## src/rtl/mips_pkg.sv

```systemverilog
// Shared constants and types for the 3-stage MIPS32 datapath and its instruction-side
// sequencer.
package mips_pkg;

    localparam logic [5:0] OP_RFORMAT = 6'b000000;
    localparam logic [5:0] OP_ADDI    = 6'b000011;
    localparam logic [5:0] OP_SUBI    = 6'b000010;
    localparam logic [5:0] OP_XORI    = 6'b000001;
    localparam logic [5:0] OP_ANDI    = 6'b001111;
    localparam logic [5:0] OP_ORI     = 6'b001100;

    localparam logic [5:0] FUNC_ADD = 6'b000011;
    localparam logic [5:0] FUNC_SUB = 6'b000010;
    localparam logic [5:0] FUNC_XOR = 6'b000001;
    localparam logic [5:0] FUNC_AND = 6'b000111;
    localparam logic [5:0] FUNC_OR  = 6'b000100;

    // SUB R0,R0,R0: a bubble that writes nothing architecturally visible.
    localparam logic [31:0] NOP_WORD = 32'h0000_0002;

    typedef enum logic [1:0] {
        StIdle,
        StRun,
        StDrain,
        StHalt
    } fetch_state_e;

endpackage

```

## src/rtl/ifetch_imem.sv

```systemverilog
// Instruction store: synchronous write, asynchronous read, contents never cleared.
module ifetch_imem #(
    parameter int unsigned DEPTH = 32,
    parameter int unsigned AW    = 5
) (
    input  logic          clk_i,
    input  logic          we_i,
    input  logic [AW-1:0] waddr_i,
    input  logic [31:0]   wdata_i,
    input  logic [AW-1:0] raddr_i,
    output logic [31:0]   rdata_o
);

    logic [31:0] mem_q [DEPTH];

    always_ff @(posedge clk_i) begin
        if (we_i) begin
            mem_q[waddr_i] <= wdata_i;
        end
    end

    assign rdata_o = mem_q[raddr_i];

endmodule

```

## src/rtl/ifetch_sequencer.sv

```systemverilog
// Instruction-side producer: fetches one word per unstalled clock onto ibus, honours
// redirects, then drains the pipeline with NOPs and raises done.
module ifetch_sequencer
    import mips_pkg::*;
#(
    parameter int unsigned DEPTH        = 32,
    parameter int unsigned AW           = 5,
    parameter int unsigned DRAIN_CYCLES = 3
) (
    input  logic          clk,
    input  logic          rst_n,
    input  logic          load_en,
    input  logic [AW-1:0] load_addr,
    input  logic [31:0]   load_data,
    input  logic [AW:0]   prog_len,
    input  logic          start,
    input  logic          stall,
    input  logic          redirect_valid,
    input  logic [AW-1:0] redirect_addr,
    output logic [31:0]   ibus,
    output logic [AW-1:0] pc,
    output logic          fetch_valid,
    output logic          done
);

    localparam int unsigned CW = $clog2(DRAIN_CYCLES + 1);
    localparam logic [AW:0]   DepthLen  = (AW + 1)'(DEPTH);
    localparam logic [CW-1:0] DrainInit = CW'(DRAIN_CYCLES);

    fetch_state_e  state_q, state_d;
    logic [AW-1:0] pc_q, pc_d;
    logic [AW:0]   len_q, len_d;
    logic [CW-1:0] cnt_q, cnt_d;
    logic [31:0]   ibus_q, ibus_d;
    logic          fv_q, fv_d;
    logic          done_q, done_d;
    logic          mem_we;
    logic [31:0]   mem_rdata;

    ifetch_imem #(
        .DEPTH (DEPTH),
        .AW    (AW)
    ) u_imem (
        .clk_i   (clk),
        .we_i    (mem_we),
        .waddr_i (load_addr),
        .wdata_i (load_data),
        .raddr_i (pc_q),
        .rdata_o (mem_rdata)
    );

    always_comb begin
        state_d = state_q;
        pc_d    = pc_q;
        len_d   = len_q;
        cnt_d   = cnt_q;
        ibus_d  = ibus_q;
        fv_d    = fv_q;
        done_d  = done_q;
        mem_we  = 1'b0;

        unique case (state_q)
            StIdle, StHalt: begin
                ibus_d = NOP_WORD;
                fv_d   = 1'b0;
                mem_we = load_en;
                if (start && (prog_len != '0) && (prog_len <= DepthLen)) begin
                    len_d   = prog_len;
                    pc_d    = '0;
                    done_d  = 1'b0;
                    state_d = StRun;
                end
            end
            StRun: begin
                if (redirect_valid) begin
                    pc_d   = redirect_addr;
                    ibus_d = NOP_WORD;
                    fv_d   = 1'b0;
                end else if (!stall) begin
                    // A redirect past the program end drains without fetching.
                    if ({1'b0, pc_q} >= len_q) begin
                        ibus_d  = NOP_WORD;
                        fv_d    = 1'b0;
                        cnt_d   = DrainInit;
                        state_d = StDrain;
                    end else begin
                        ibus_d = mem_rdata;
                        fv_d   = 1'b1;
                        pc_d   = pc_q + 1'b1;
                        if ({1'b0, pc_q} == len_q - 1'b1) begin
                            cnt_d   = DrainInit;
                            state_d = StDrain;
                        end
                    end
                end
            end
            StDrain: begin
                if (!stall) begin
                    ibus_d = NOP_WORD;
                    fv_d   = 1'b0;
                    if (cnt_q == '0) begin
                        done_d  = 1'b1;
                        state_d = StHalt;
                    end else begin
                        cnt_d = cnt_q - 1'b1;
                    end
                end
            end
            default: state_d = StIdle;
        endcase
    end

    always_ff @(posedge clk) begin
        if (!rst_n) begin
            state_q <= StIdle;
            pc_q    <= '0;
            len_q   <= '0;
            cnt_q   <= '0;
            ibus_q  <= NOP_WORD;
            fv_q    <= 1'b0;
            done_q  <= 1'b0;
        end else begin
            state_q <= state_d;
            pc_q    <= pc_d;
            len_q   <= len_d;
            cnt_q   <= cnt_d;
            ibus_q  <= ibus_d;
            fv_q    <= fv_d;
            done_q  <= done_d;
        end
    end

    assign ibus        = ibus_q;
    assign pc          = pc_q;
    assign fetch_valid = fv_q;
    assign done        = done_q;

endmodule
```

## config.mk

```make
export PLATFORM = asap7
export DESIGN_NAME = ifetch_sequencer
export DESIGN_NICKNAME = d
export VERILOG_FILES = /design/src/rtl/mips_pkg.sv /design/src/rtl/ifetch_imem.sv /design/src/rtl/ifetch_sequencer.sv
export SDC_FILE = /design/constraint.sdc
export NUM_CORES = 1
export LEC_CHECK = 0
export BUFFER_PORTS_ARGS = -buffer_cell BUFx2_ASAP7_75t_R
export CAP_MARGIN = 5
export CORE_MARGIN = 3
export CORE_UTILIZATION = 63
export CORNER = WC
export DETAILED_ROUTE_END_ITERATION = 7
export PLACE_DENSITY_LB_ADDON = 0.3
export REMOVE_ABC_BUFFERS = 1
export SYNTH_ARGS = -nofsm -noshare
export SYNTH_HDL_FRONTEND = slang
export SYNTH_HIERARCHICAL = 1
export SYNTH_MINIMUM_KEEP_SIZE = 0
export SYNTH_SLANG_ARGS = --single-unit
```

## constraint.sdc

```tcl
# times in ps, capacitances in fF
create_clock -name clk -period 728 [get_ports clk]
set_clock_uncertainty 10 [all_clocks]
set_input_delay 145.6 -clock clk [delete_from_list [all_inputs] [get_ports clk]]
set_output_delay 145.6 -clock clk [all_outputs]
set_load 1 [all_outputs]
```

Word-level counts from Yosys, hierarchy flattened
Memory sizes are Yosys's and may differ from the RTL's. A register that Yosys moved wholly into a read port is not among the register bits.
Index checks and enable logic that the tools add are counted.
Word-level totals
  register bits after elaboration: 49
  RAM bits: 1024
  memories: 1
  bits of input ports: 54
  word-level logic and storage cells: 80
Operators by class
  reduce and logical (&&, ||, !) cells: 15
  add/sub/neg operators: 3
  equal/unequal tests: 13
  $lt $le $gt $ge: 2
  mux-type cells: 39
Memory list
  u_imem.mem_q: words 32, bits a word 32, read ports 1, clocked after Yosys merged registers in 1, wr ports 1, RTL line ifetch_imem.sv:14  | logic [31:0] mem_q [DEPTH];
Operator list (number)
  32-bit 2-to-1 mux: 4
  32-bit one-hot mux with 3 select lines: 1
  5-bit 2-to-1 mux: 6
  2-bit 2-to-1 mux: 13
  2-bit != test, second input constant: 6
  6-bit AND reduction: 2
  1-bit 2-to-1 mux: 10
  5-bit one-hot mux with 2 select lines: 1
  3-bit != test, second input constant: 3
  4-bit AND reduction: 2
  5-bit by 6-bit == test with 1-bit output: 1
  5-bit by 6-bit >= comparator with 1-bit output: 1
  6-bit <= comparator, second input constant: 1
  2-bit one-hot mux with 3 select lines: 1
  2-bit nonzero test: 3
  6-bit nonzero test: 1
  6-bit by 1-bit subtractor with 6-bit output, second input constant: 1
  5-bit by 1-bit adder with 5-bit output, second input constant: 1
  2-bit == test, second input constant: 2
  2-bit zero test: 2
  2-bit one-hot mux with 2 select lines: 1
  2-bit AND reduction: 2
  1-bit one-hot mux with 3 select lines: 1
  2-bit by 1-bit == test with 1-bit output, second input constant: 1
  other kinds (4): 5

Logic depth before layout (Yosys ltp)
Gate-level depths: netlist of run 1.
  depth in word-level cells: 7
  depth in mapped cells: 13
  mapped depth without buffers: 9

Cells and area by module
Netlist of run 1, hierarchy kept.
By module, submodules not included
  ifetch_imem: instances 1, cells each 5452, area an instance 681.469 µm²
  ifetch_sequencer: instances 1, cells each 303, area an instance 37.339 µm²

Worst setup path before layout of run 1
OpenSTA, ideal clock, no wires.
  path kind: register to register
  start: reg pc_q[2], in the netlist pc[2]
  end: reg ibus_q[25], in the netlist ibus[25]
  arrival time: 537.4 ps
  stages on the path, launching flop included: 11
  clock period less this slack: 556.0 ps
  slack: 172.0 ps
  cell sequence: DFFHQNx1 INVx1 INVx2 BUFx3 BUFx2 OA211x2 OR3x1 AO33x2 AO221x1 AO22x1 AND2x2
On the way
  cells in the longest elaborated chain, start to end: 5
RTL lines
  start, declared: RTL line ifetch_sequencer.sv:31  | logic [AW-1:0] pc_q, pc_d;
  start signal, assigned: RTL line ifetch_sequencer.sv:124  | pc_q <= pc_d;
  5-bit by 6-bit >= comparator with 1-bit output: RTL line ifetch_sequencer.sv:81  | if ({1'b0, pc_q} >= len_q) begin
  32-bit 2-to-1 mux: RTL line ifetch_sequencer.sv:81
  32-bit 2-to-1 mux: RTL line ifetch_sequencer.sv:79  | end else if (!stall) begin
  32-bit 2-to-1 mux: RTL line ifetch_sequencer.sv:75  | if (redirect_valid) begin
  32-bit one-hot mux with 3 select lines: RTL line ifetch_sequencer.sv:62  | unique case (state_q)
  end signal, assigned: RTL line ifetch_sequencer.sv:127  | ibus_q <= ibus_d;
  end, declared: RTL line ifetch_sequencer.sv:34  | logic [31:0] ibus_q, ibus_d;
Every way passes these cells. The select of a mux whose other input is x is not followed.
A chain may end at the register's enable or synchronous reset.

Worst setup path in the final report of run 1
  start: reg pc_q[2], in the netlist pc[2]
  end: out pc[2]
RTL lines
  end, declared: RTL line ifetch_sequencer.sv:21  | output logic [AW-1:0] pc,
No word-level cell between the ends.

==> results of run 1 <==
## worst max-delay path, cell delays in order (launching register included)
cell and delay [ps]:
DFFHQNx1 114, INVx4 58, BUFx4 124, BUFx2 63
## Yosys cell counts, types with 2 or more instances
cell         n  area (um^2)
NAND2x1    664         58.1
OA21x2     134         13.7
OR5x1        3        0.350
AO21x1     911         79.7
AO33x2      32         4.67
AND2x2      58         5.07
DFFHQNx1  1073          313
XNOR2x2      3        0.481
NOR2x1     777         68.0
BUFx4f       8        0.933
INVx1      568         24.8
BUFx2      418         30.5
OR2x2        7        0.612
OR3x1      139         12.2
BUFx12f      5         1.31
OR4x1       67         6.84
BUFx3       95         8.31
AO22x1      34         4.46
AND4x1       9        0.919
XOR2x2       3        0.481
INVx2        3        0.175
OAI21x1      2        0.233
OA211x2    525         61.2
AO221x1     32         4.67
BUFx6f      27         3.94
AND3x1     150         13.1
## registers in the layout (all words and copies together), names as in the netlist
signal / cells
cnt_q: 2
done: 1
fetch_valid: 1
ibus: 32
len_q: 6
pc: 5
state_q: 2
u_imem/mem_q: 1024
## kinds of logic (layout without fill, tap and decap cells)
logic type                after synthesis  after routing  share of synthesized area [%]
xor gates and xnor gates                7              7                          0.158
and+or+nand+nor                      1877           1877                           23.0
DFF                                  1073           1073                           43.5
AOI/OAI and AO/OA                    1674           1674                           23.5
buffers and inverters                1124            944                           9.74
## metrics by stage
step / TNS [ps] / utilization, % / std cells / area [um^2] / hold WS [ps]
CTS: 0 / 64.8 / 5886 / 732 / 17.8
detailed placement: 0 / 62.6 / 5778 / 708 / 80.8
global route: 0 / 64.8 / 5886 / 732 / 16.1
floorplan: -180247 / - / 5202 / 674 / 75.9
global placement: 0 / 62.6 / 5778 / 708 / 81.6
finish: 0 / 64.8 / 5886 / 732 / 28.0
## per-layer routing
metal | wire length (um) | vias up | GRT usage [%] | share of wire [%]
M1 | - | 18600 | - | -
M2 | 5910 | 26600 | 29.1 | 36
M3 | 7720 | 3478 | 24.0 | 47
M4 | 2360 | 228 | 2.40 | 14
M5 | 327 | 4 | 1.75 | 2.0
M6 | 4 | 0 | 0 | 0.025
M7 | 0 | - | 0 | 0
## placed cells by master (no fill, tap or decap), types with 2 or more instances in the layout
| cell | n |
|---|---|
| AO33x2 | 32 |
| OR4x1 | 67 |
| BUFx2 | 152 |
| BUFx6f | 45 |
| INVx3 | 12 |
| BUFx5 | 31 |
| BUFx8 | 5 |
| AND3x1 | 150 |
| BUFx16f | 54 |
| OR2x2 | 7 |
| OAI21x1 | 2 |
| XNOR2x2 | 3 |
| BUFx3 | 43 |
| BUFx4f | 10 |
| AO221x1 | 32 |
| OR5x1 | 3 |
| INVx6 | 2 |
| INVx4 | 3 |
| OA211x2 | 525 |
| DFFHQNx1 | 1073 |
| AO21x1 | 911 |
| BUFx10 | 15 |
| NOR2x1 | 777 |
| OA21x2 | 134 |
| AO22x1 | 34 |
| AND2x2 | 58 |
| AND4x1 | 9 |
| INVx1 | 566 |
| XOR2x2 | 3 |
| NAND2x1 | 664 |
| OR3x1 | 139 |
| INVx5 | 3 |
## report_power, final
part | switching (mW) | internal, mW | total (mW)
clock network | 0.479 | 0.533 | 1.01
logic | 0.659 | 1.03 | 1.69
registers | 0.462 | 2.55 | 3.02
total | 1.60 | 4.11 | 5.72
## worst paths after layout
path | start | endpoint | slack, ps | cells after the start
worst min register to register | cnt_q[1] | cnt_q[1] | 83 | 1
worst min-delay path | prog_len[2] | len_q[2] | 28 | 2
worst max register to register | pc[1] | ibus[22] | 49 | 10
worst max-delay path | pc[2] | pc[2] | 34 | 3
## layout make-up
class,instances,area share (%)
Tap cell,311,1.24
Inverter,571,3.44
Clock inverter,16,0.187
Multi-Input combinational cell,3558,45.9
Clock buffer,92,3.19
Timing Repair Buffer,265,3.36
Sequential cell,1073,42.7
## repair_timing
item                                    in CTS  in global routing
endpoints found under the setup margin       0                  1
resized for setup                            0                  1
hold endpoints to repair                     0                  0
==> results_dict.tcl, run 1 <==
set metrics [dict create \
    status "finished, final reports clean" \
    die-area_um2 1580 \
    worst_pin_slew_ps 249 \
    chipHeight_um 39.8 \
    peakVddDrop_mv 3.13 \
    clock_tree.buffer_depth 3 \
    rsz0062_at_grt "false" \
    cp.arrival_ps 539 \
    power_mw 5.72 \
    synth_cell_types 34 \
    hp-class "input pin to flip-flop" \
    async_flop_share_pct 0 \
    drv_slew 0 \
    grt_start_max_net_pins 80 \
    clk_pin_slew_ps 25 \
    clkSinkCount 1073 \
    drt_iter0_drc 1271 \
    ys_ff_latch 1073 \
    syn_area_per_cell_um2 0.125 \
    core_um2 1130 \
    synth_warnings 33 \
    fmax_mhz 1440 \
    final-hold-violation-count 0 \
    syn_inst 5755 \
    avgRoutedWirePerCell_um 2.77 \
    syn_to_final_growth_pct 1.90 \
    drt-total-wl_um 16300 \
    drc 0 \
    vias_per_cell 8.31 \
    drtAntennaViolNets 0 \
    regArea_um2 313 \
    grt_pass1_vias 41900 \
    tritoncts "built" \
    num_antenna_cells 0 \
    root_buffer "BUFx8" \
    crit_path_end_kind "primary output" \
    place_hpwl_um 9580 \
    critical_path_class "flip-flop to primary output" \
    ys.flop_type "DFFHQNx1" \
    place_ws_ps 77.5 \
    cts_buffers 58 \
    placementRows 124 \
    ioPinCount 93 \
    dr.pass1.iters 4 \
    fillCellCount 5764 \
    worst-path-max-fanout 65 \
    setup_viol 0 \
    initial_utilization_pct 63.6 \
    overflow 0 \
    place.gp.congestion 0.578 \
    fin_crit_ps 694 \
    synth_seq_area_share_pct 43.5 \
    grt_usage_pct 11.8 \
    die_w_um 39.8 \
    cap_violations 0 \
    multi_input_area_um2 336 \
    setup_ws_ps 33.7 \
    critPathLaunchType "flip-flop" \
    power_leakage_nw 8570 \
    grt_pass1_wl_um 23900 \
    cellPowerDensity_nw_per_um2 7810 \
    cts_setup_buffers 0 \
    cts_hold_buf 0 \
    synth_area_um2 719 \
    crit_required_ps 572 \
    vias 48900 \
    relSlewSlack_pct 22.1 \
    htree_num_levels 2 \
    port_buffers 92 \
    clk_latency_ps 162 \
    period_share_pct 95.4 \
    drive_gt1_share_pct 20.5 \
    nets 5581 \
]
(Power assumes the default switching activity.)
==> run 2: changes to the inputs <==
--- a/config.mk
+++ b/config.mk
@@ -7,6 +7,7 @@
 export LEC_CHECK = 0
 export BUFFER_PORTS_ARGS = -buffer_cell BUFx2_ASAP7_75t_R
 export CAP_MARGIN = 5
+export CORE_ASPECT_RATIO = 1.2
 export CORE_MARGIN = 3
 export CORE_UTILIZATION = 63
 export CORNER = WC
==> run 2 against run 1 <==
Non-clock buffer count fell by 3. Sequential cell count did not move. Total power barely moved. Register-to-register slack improved by 2 ps. Critical path depth rose by 2. Hold slack improved by 4.9 ps. First-iteration DRC count rose by 22%. Setup slack got worse by 10 ps. Final cell count rose by 0.31%. Clock power barely moved. Global-route usage fell by 0.17 points. Combinational power barely moved. Largest power group unchanged.
==> results_dict.tcl, run 2 (synthesis results as in run 1) <==
set metrics [dict create \
    cp.arrival_ps 549 \
    dr.pass1.iters 6 \
    crit_path_end_kind "primary output" \
    core_um2 1130 \
    clk_latency_ps 156 \
    cts_hold_buf 0 \
    drc 0 \
    ioPinCount 93 \
    clk_pin_slew_ps 25 \
    root_buffer "BUFx8" \
    initial_utilization_pct 63.6 \
    grt_usage_pct 11.7 \
    grtUsagem2_pct 28.1 \
    clkSinkCount 1073 \
    layout_commonest_cell "DFFHQNx1" \
    power_mw 5.73 \
    num_antenna_cells 0 \
    overflow 0 \
    grt_pass1_wl_um 23800 \
    drtAntennaViolNets 0 \
    tritoncts "built" \
    place_hpwl_um 9970 \
    power_frac_seq_pct 52.7 \
    stdcell_count 5904 \
    vias 48700 \
    avgRoutedWirePerCell_um 2.74 \
    final-hold-violation-count 0 \
    cap_violations 0 \
    syn_to_final_growth_pct 2.01 \
    cts_buffers 55 \
    peakVddDrop_mv 2.74 \
    period_share_pct 96.7 \
    die_w_um 36.8 \
    setup_viol 0 \
    fin_crit_ps 704 \
    post-place-cells 5801 \
    grt_start_max_net_pins 72 \
    critical_path_class "flip-flop to primary output" \
    relSlewSlack_pct 23.7 \
    use_m3_pct 24.4 \
    drt_iter0_drc 1554 \
    vias_per_cell 8.26 \
    placementRows 136 \
    clockPowerShare_pct 17.8 \
    final_core_util_pct 64.9 \
    dr_wl_m3_um 7900 \
    most-common-layout-cells "DFFHQNx1, AO21x1, NOR2x1" \
    rsz0062_at_grt "false" \
    grt_pass1_vias 42400 \
    chipHeight_um 43.0 \
    regMostFlops "u_imem/mem_q" \
    htree_num_levels 2 \
    top_usage_layer "M2" \
    post_dp_cell_area_um2 708 \
    tns_ps 0 \
    power_leakage_nw 8570 \
    cellPowerDensity_nw_per_um2 7810 \
    largest_reg_flops 1024 \
    drv_slew 0 \
    wl_m2_um 5780 \
    clock_tree.buffer_depth 3 \
    worst_pin_slew_ps 244 \
    p_comb_share_pct 29.6 \
    p_int_mw 4.13 \
    worst-path-max-fanout 32 \
    port_buffers 92 \
    crit_required_ps 572 \
    status "finished, final reports clean" \
    drt-total-wl_um 16200 \
    wl_m4_um 2260 \
    swShare_pct 27.7 \
    grt_use_m4_pct 2.48 \
    critPathLaunchType "flip-flop" \
    drive_gt1_share_pct 20.3 \
    die-area_um2 1580 \
    power.switching_mw 1.59 \
    place.gp.congestion 0.586 \
    nets 5575 \
    fmax_mhz 1420 \
    hp-class "input pin to flip-flop" \
    fin_area_um2 733 \
]
[run 2: cell type report]
| type | instances | area [um^2] |
|---|---|---|
| clock inverter | 6 | 0.569 |
| timing repair buffer | 262 | 24.4 |
| tap | 341 | 9.94 |
| sequential | 1073 | 313 |
| inverter | 571 | 25.2 |
| multi-input combinational | 3558 | 336 |
| clock buffer | 93 | 24.3 |
| fill | 5813 | 397 |
[run 2: worst paths after layout]
kind / start / endpoint / slack, ps / cells after the start
setup / recovery: pc[1] / pc[1] / 24 / 5
hold / removal: prog_len[3] / len_q[3] / 33 / 2
setup reg to reg: pc[0] / ibus[4] / 51 / 9
hold reg to reg: cnt_q[1] / cnt_q[1] / 83 / 1
[run 2: per-layer routing]
metal | part of all wire [%] | vias up
M1 | - | 18600
M2 | 36 | 26600
M3 | 49 | 3375
M4 | 14 | 222
M5 | 1.5 | 6
M6 | 0.031 | 0
M7 | 0 | -
[run 2: what timing repair did]
| item | 4_1_cts | 5_1_grt |
|---|---|---|
| hold endpoints to repair | 0 | 0 |
| setup buffers | 0 | 4 |
| resized for setup | 1 | 0 |
| cloned | 0 | 0 |
| setup endpoints to repair | 1 | 1 |
[run 2: worst max-delay path, stage by stage, from the launching register on]
cell      delay, ps
DFFHQNx2        115
INVx6            43
BUFx6f           59
BUFx6f           51
BUFx6f           59
BUFx2            48
[run 2: power groups by stage]
stage          Clock [mW]  Combinational [mW]  Sequential [mW]
2_1_floorplan           0                1.61             3.02
3_3_place_gp            0                1.65             3.06
3_5_place_dp            0                1.67             3.06
4_1_cts              1.02                1.68             3.01
5_1_grt              1.06                1.77             3.05
6_report             1.02                1.69             3.02
[run 2: per-stage QoR]
step	hold slack, ps	setup slack [ps]
2_1_floorplan	75.9	-2585
3_3_place_gp	80.3	80.4
3_5_place_dp	81.5	78.4
4_1_cts	21.9	2.17
5_1_grt	21.1	1.34
6_report	32.9	23.7
==> run 3: changes to the inputs <==
--- a/config.mk
+++ b/config.mk
@@ -12,7 +12,7 @@
 export CORE_UTILIZATION = 63
 export CORNER = WC
 export DETAILED_ROUTE_END_ITERATION = 7
-export PLACE_DENSITY_LB_ADDON = 0.3
+export PLACE_DENSITY = 0.82
 export REMOVE_ABC_BUFFERS = 1
 export SYNTH_ARGS = -nofsm -noshare
 export SYNTH_HDL_FRONTEND = slang
==> run 3 against run 2 <==
Critical path depth is 5 higher. Final area shrank 0.14%. Die area stayed put. Utilization shrank 0.089 points. Sequential power is essentially flat. Register-to-register slack got worse by 29 ps. Sequential share of layout area rose by 0.057 points. Clock power about the same. Critical path type is now flip-flop to flip-flop. Largest power group unchanged.
==> results_dict.tcl, run 3 (synthesis results as in run 1) <==
set metrics [dict create \
    drv_slew 0 \
    drc 0 \
    cts_setup_buffers 0 \
    cp.arrival_ps 833 \
    wl_m2_um 5610 \
    status "finished, final reports clean" \
    wl_m4_um 2200 \
    rrSetupSlack_ps 22 \
    clock_tree.buffer_depth 3 \
    root_buffer "BUFx8" \
    post-place-cells 5795 \
    fin_area_um2 732 \
    most-common-layout-cells "DFFHQNx1, AO21x1, NOR2x1" \
    multi_input_area_um2 336 \
    placementRows 136 \
    grt_pass1_wl_um 23400 \
    worst_pin_slew_ps 279 \
    port_buffers 92 \
    regArea_um2 313 \
    ioPinCount 93 \
    dr.pass1.iters 4 \
    chipHeight_um 43.0 \
    clkSinkCount 1073 \
    place.gp.congestion 0.588 \
    critPathLaunchType "flip-flop" \
    hp-class "input pin to flip-flop" \
    cap_violations 0 \
    nets 5565 \
    cellPowerDensity_nw_per_um2 7810 \
    grt_pass1_vias 42100 \
    die-area_um2 1580 \
    fillCellCount 5704 \
    min_to "len_q[4]" \
    rsz0062_at_grt "false" \
    fmax_mhz 1420 \
    initial_utilization_pct 63.6 \
    drt_iter0_drc 1470 \
    hp-start "prog_len[4]" \
    dr_wl_m3_um 7630 \
    rr_worst_depth 10 \
    num_antenna_cells 0 \
    vias_per_cell 8.22 \
    largest_reg_flops 1024 \
    holdPathStages 2 \
    stdcell_count 5896 \
    vias 48500 \
    core_um2 1130 \
    drt-total-wl_um 15800 \
    drtAntennaViolNets 0 \
    syn_to_final_growth_pct 1.87 \
    crit_path_end_kind "flip-flop" \
    die_w_um 36.8 \
    relSlewSlack_pct 12.7 \
    rr_endpoint "ibus[7]" \
    cts_buffers 56 \
    ctsResizeCount 0 \
    final-hold-violation-count 0 \
    worst-path-max-fanout 48 \
    overflow 0 \
    r2r-start "pc[1]" \
    cts_hold_buf 0 \
    layout_commonest_cell "DFFHQNx1" \
    drive_gt1_share_pct 20.2 \
    crit_required_ps 855 \
    power_leakage_nw 8520 \
    period_share_pct 97.0 \
    peakVddDrop_mv 3.13 \
    fin_crit_ps 706 \
    avgRoutedWirePerCell_um 2.67 \
    setup_viol 0 \
    grt_usage_pct 11.4 \
    post_dp_cell_area_um2 707 \
    regMostFlops "u_imem/mem_q" \
    place_hpwl_um 9420 \
    critical_path_class "flip-flop to flip-flop" \
    grt_start_max_net_pins 73 \
    clk_pin_slew_ps 25 \
    htree_num_levels 2 \
    clk_latency_ps 155 \
    tritoncts "built" \
]
## run 3: through the flow
stage	utilization (%)	worst slack, ps	hold WS, ps	TNS (ps)	power [mW]
after floorplan	-	-2585	75.9	-180247	4.63
after detailed placement	62.6	84.9	81.0	0	4.72
after global routing	64.8	11.4	18.2	0	5.87
after CTS	64.8	33.0	22.0	0	5.70
after global placement	62.6	94.5	80.6	0	4.70
final	64.8	21.9	31.4	0	5.72
## run 3: layout make-up
cell class,count,area share [%]
clock buffer,91,3.28
sequential,1073,42.7
multi-input combinational,3558,45.9
timing repair buffer,251,3.17
clock inverter,11,0.143
tap,341,1.36
inverter,571,3.44
## run 3: critical path, stage by stage (launching register included)
cell and delay [ps]:
DFFHQNx1 127, INVx6 48, BUFx5 87, BUFx6f 61, BUFx6f 68, NAND2x1 24
OA211x2 61, OR4x1 62, AO221x1 44, AO22x1 40, AND2x2 31
## run 3: per-layer routing
metal	part of all wire, %	vias to the layer above	GRT usage, %
M1	-	18500	-
M2	36	26300	27.7
M3	48	3397	23.6
M4	14	273	2.25
M5	1.9	11	1.52
M6	0.15	0	0
M7	0	-	0
## run 3: how the worst max path moves through the flow
stage,from,endpoint,cells after the start
6_report,pc[1],ibus[7],10
5_1_grt,pc[1],ibus[7],10
4_1_cts,pc[1],ibus[7],10
3_5_place_dp,pc[1],ibus[20],10
3_3_place_gp,pc[1],ibus[20],10
2_1_floorplan,pc[1],ibus[1],8
## run 3: power breakdown
part | leakage [nW] | switching, mW | internal [mW] | total, mW
logic | 4600 | 0.659 | 1.03 | 1.69
clock network | 527 | 0.467 | 0.548 | 1.02
registers | 3400 | 0.461 | 2.55 | 3.02
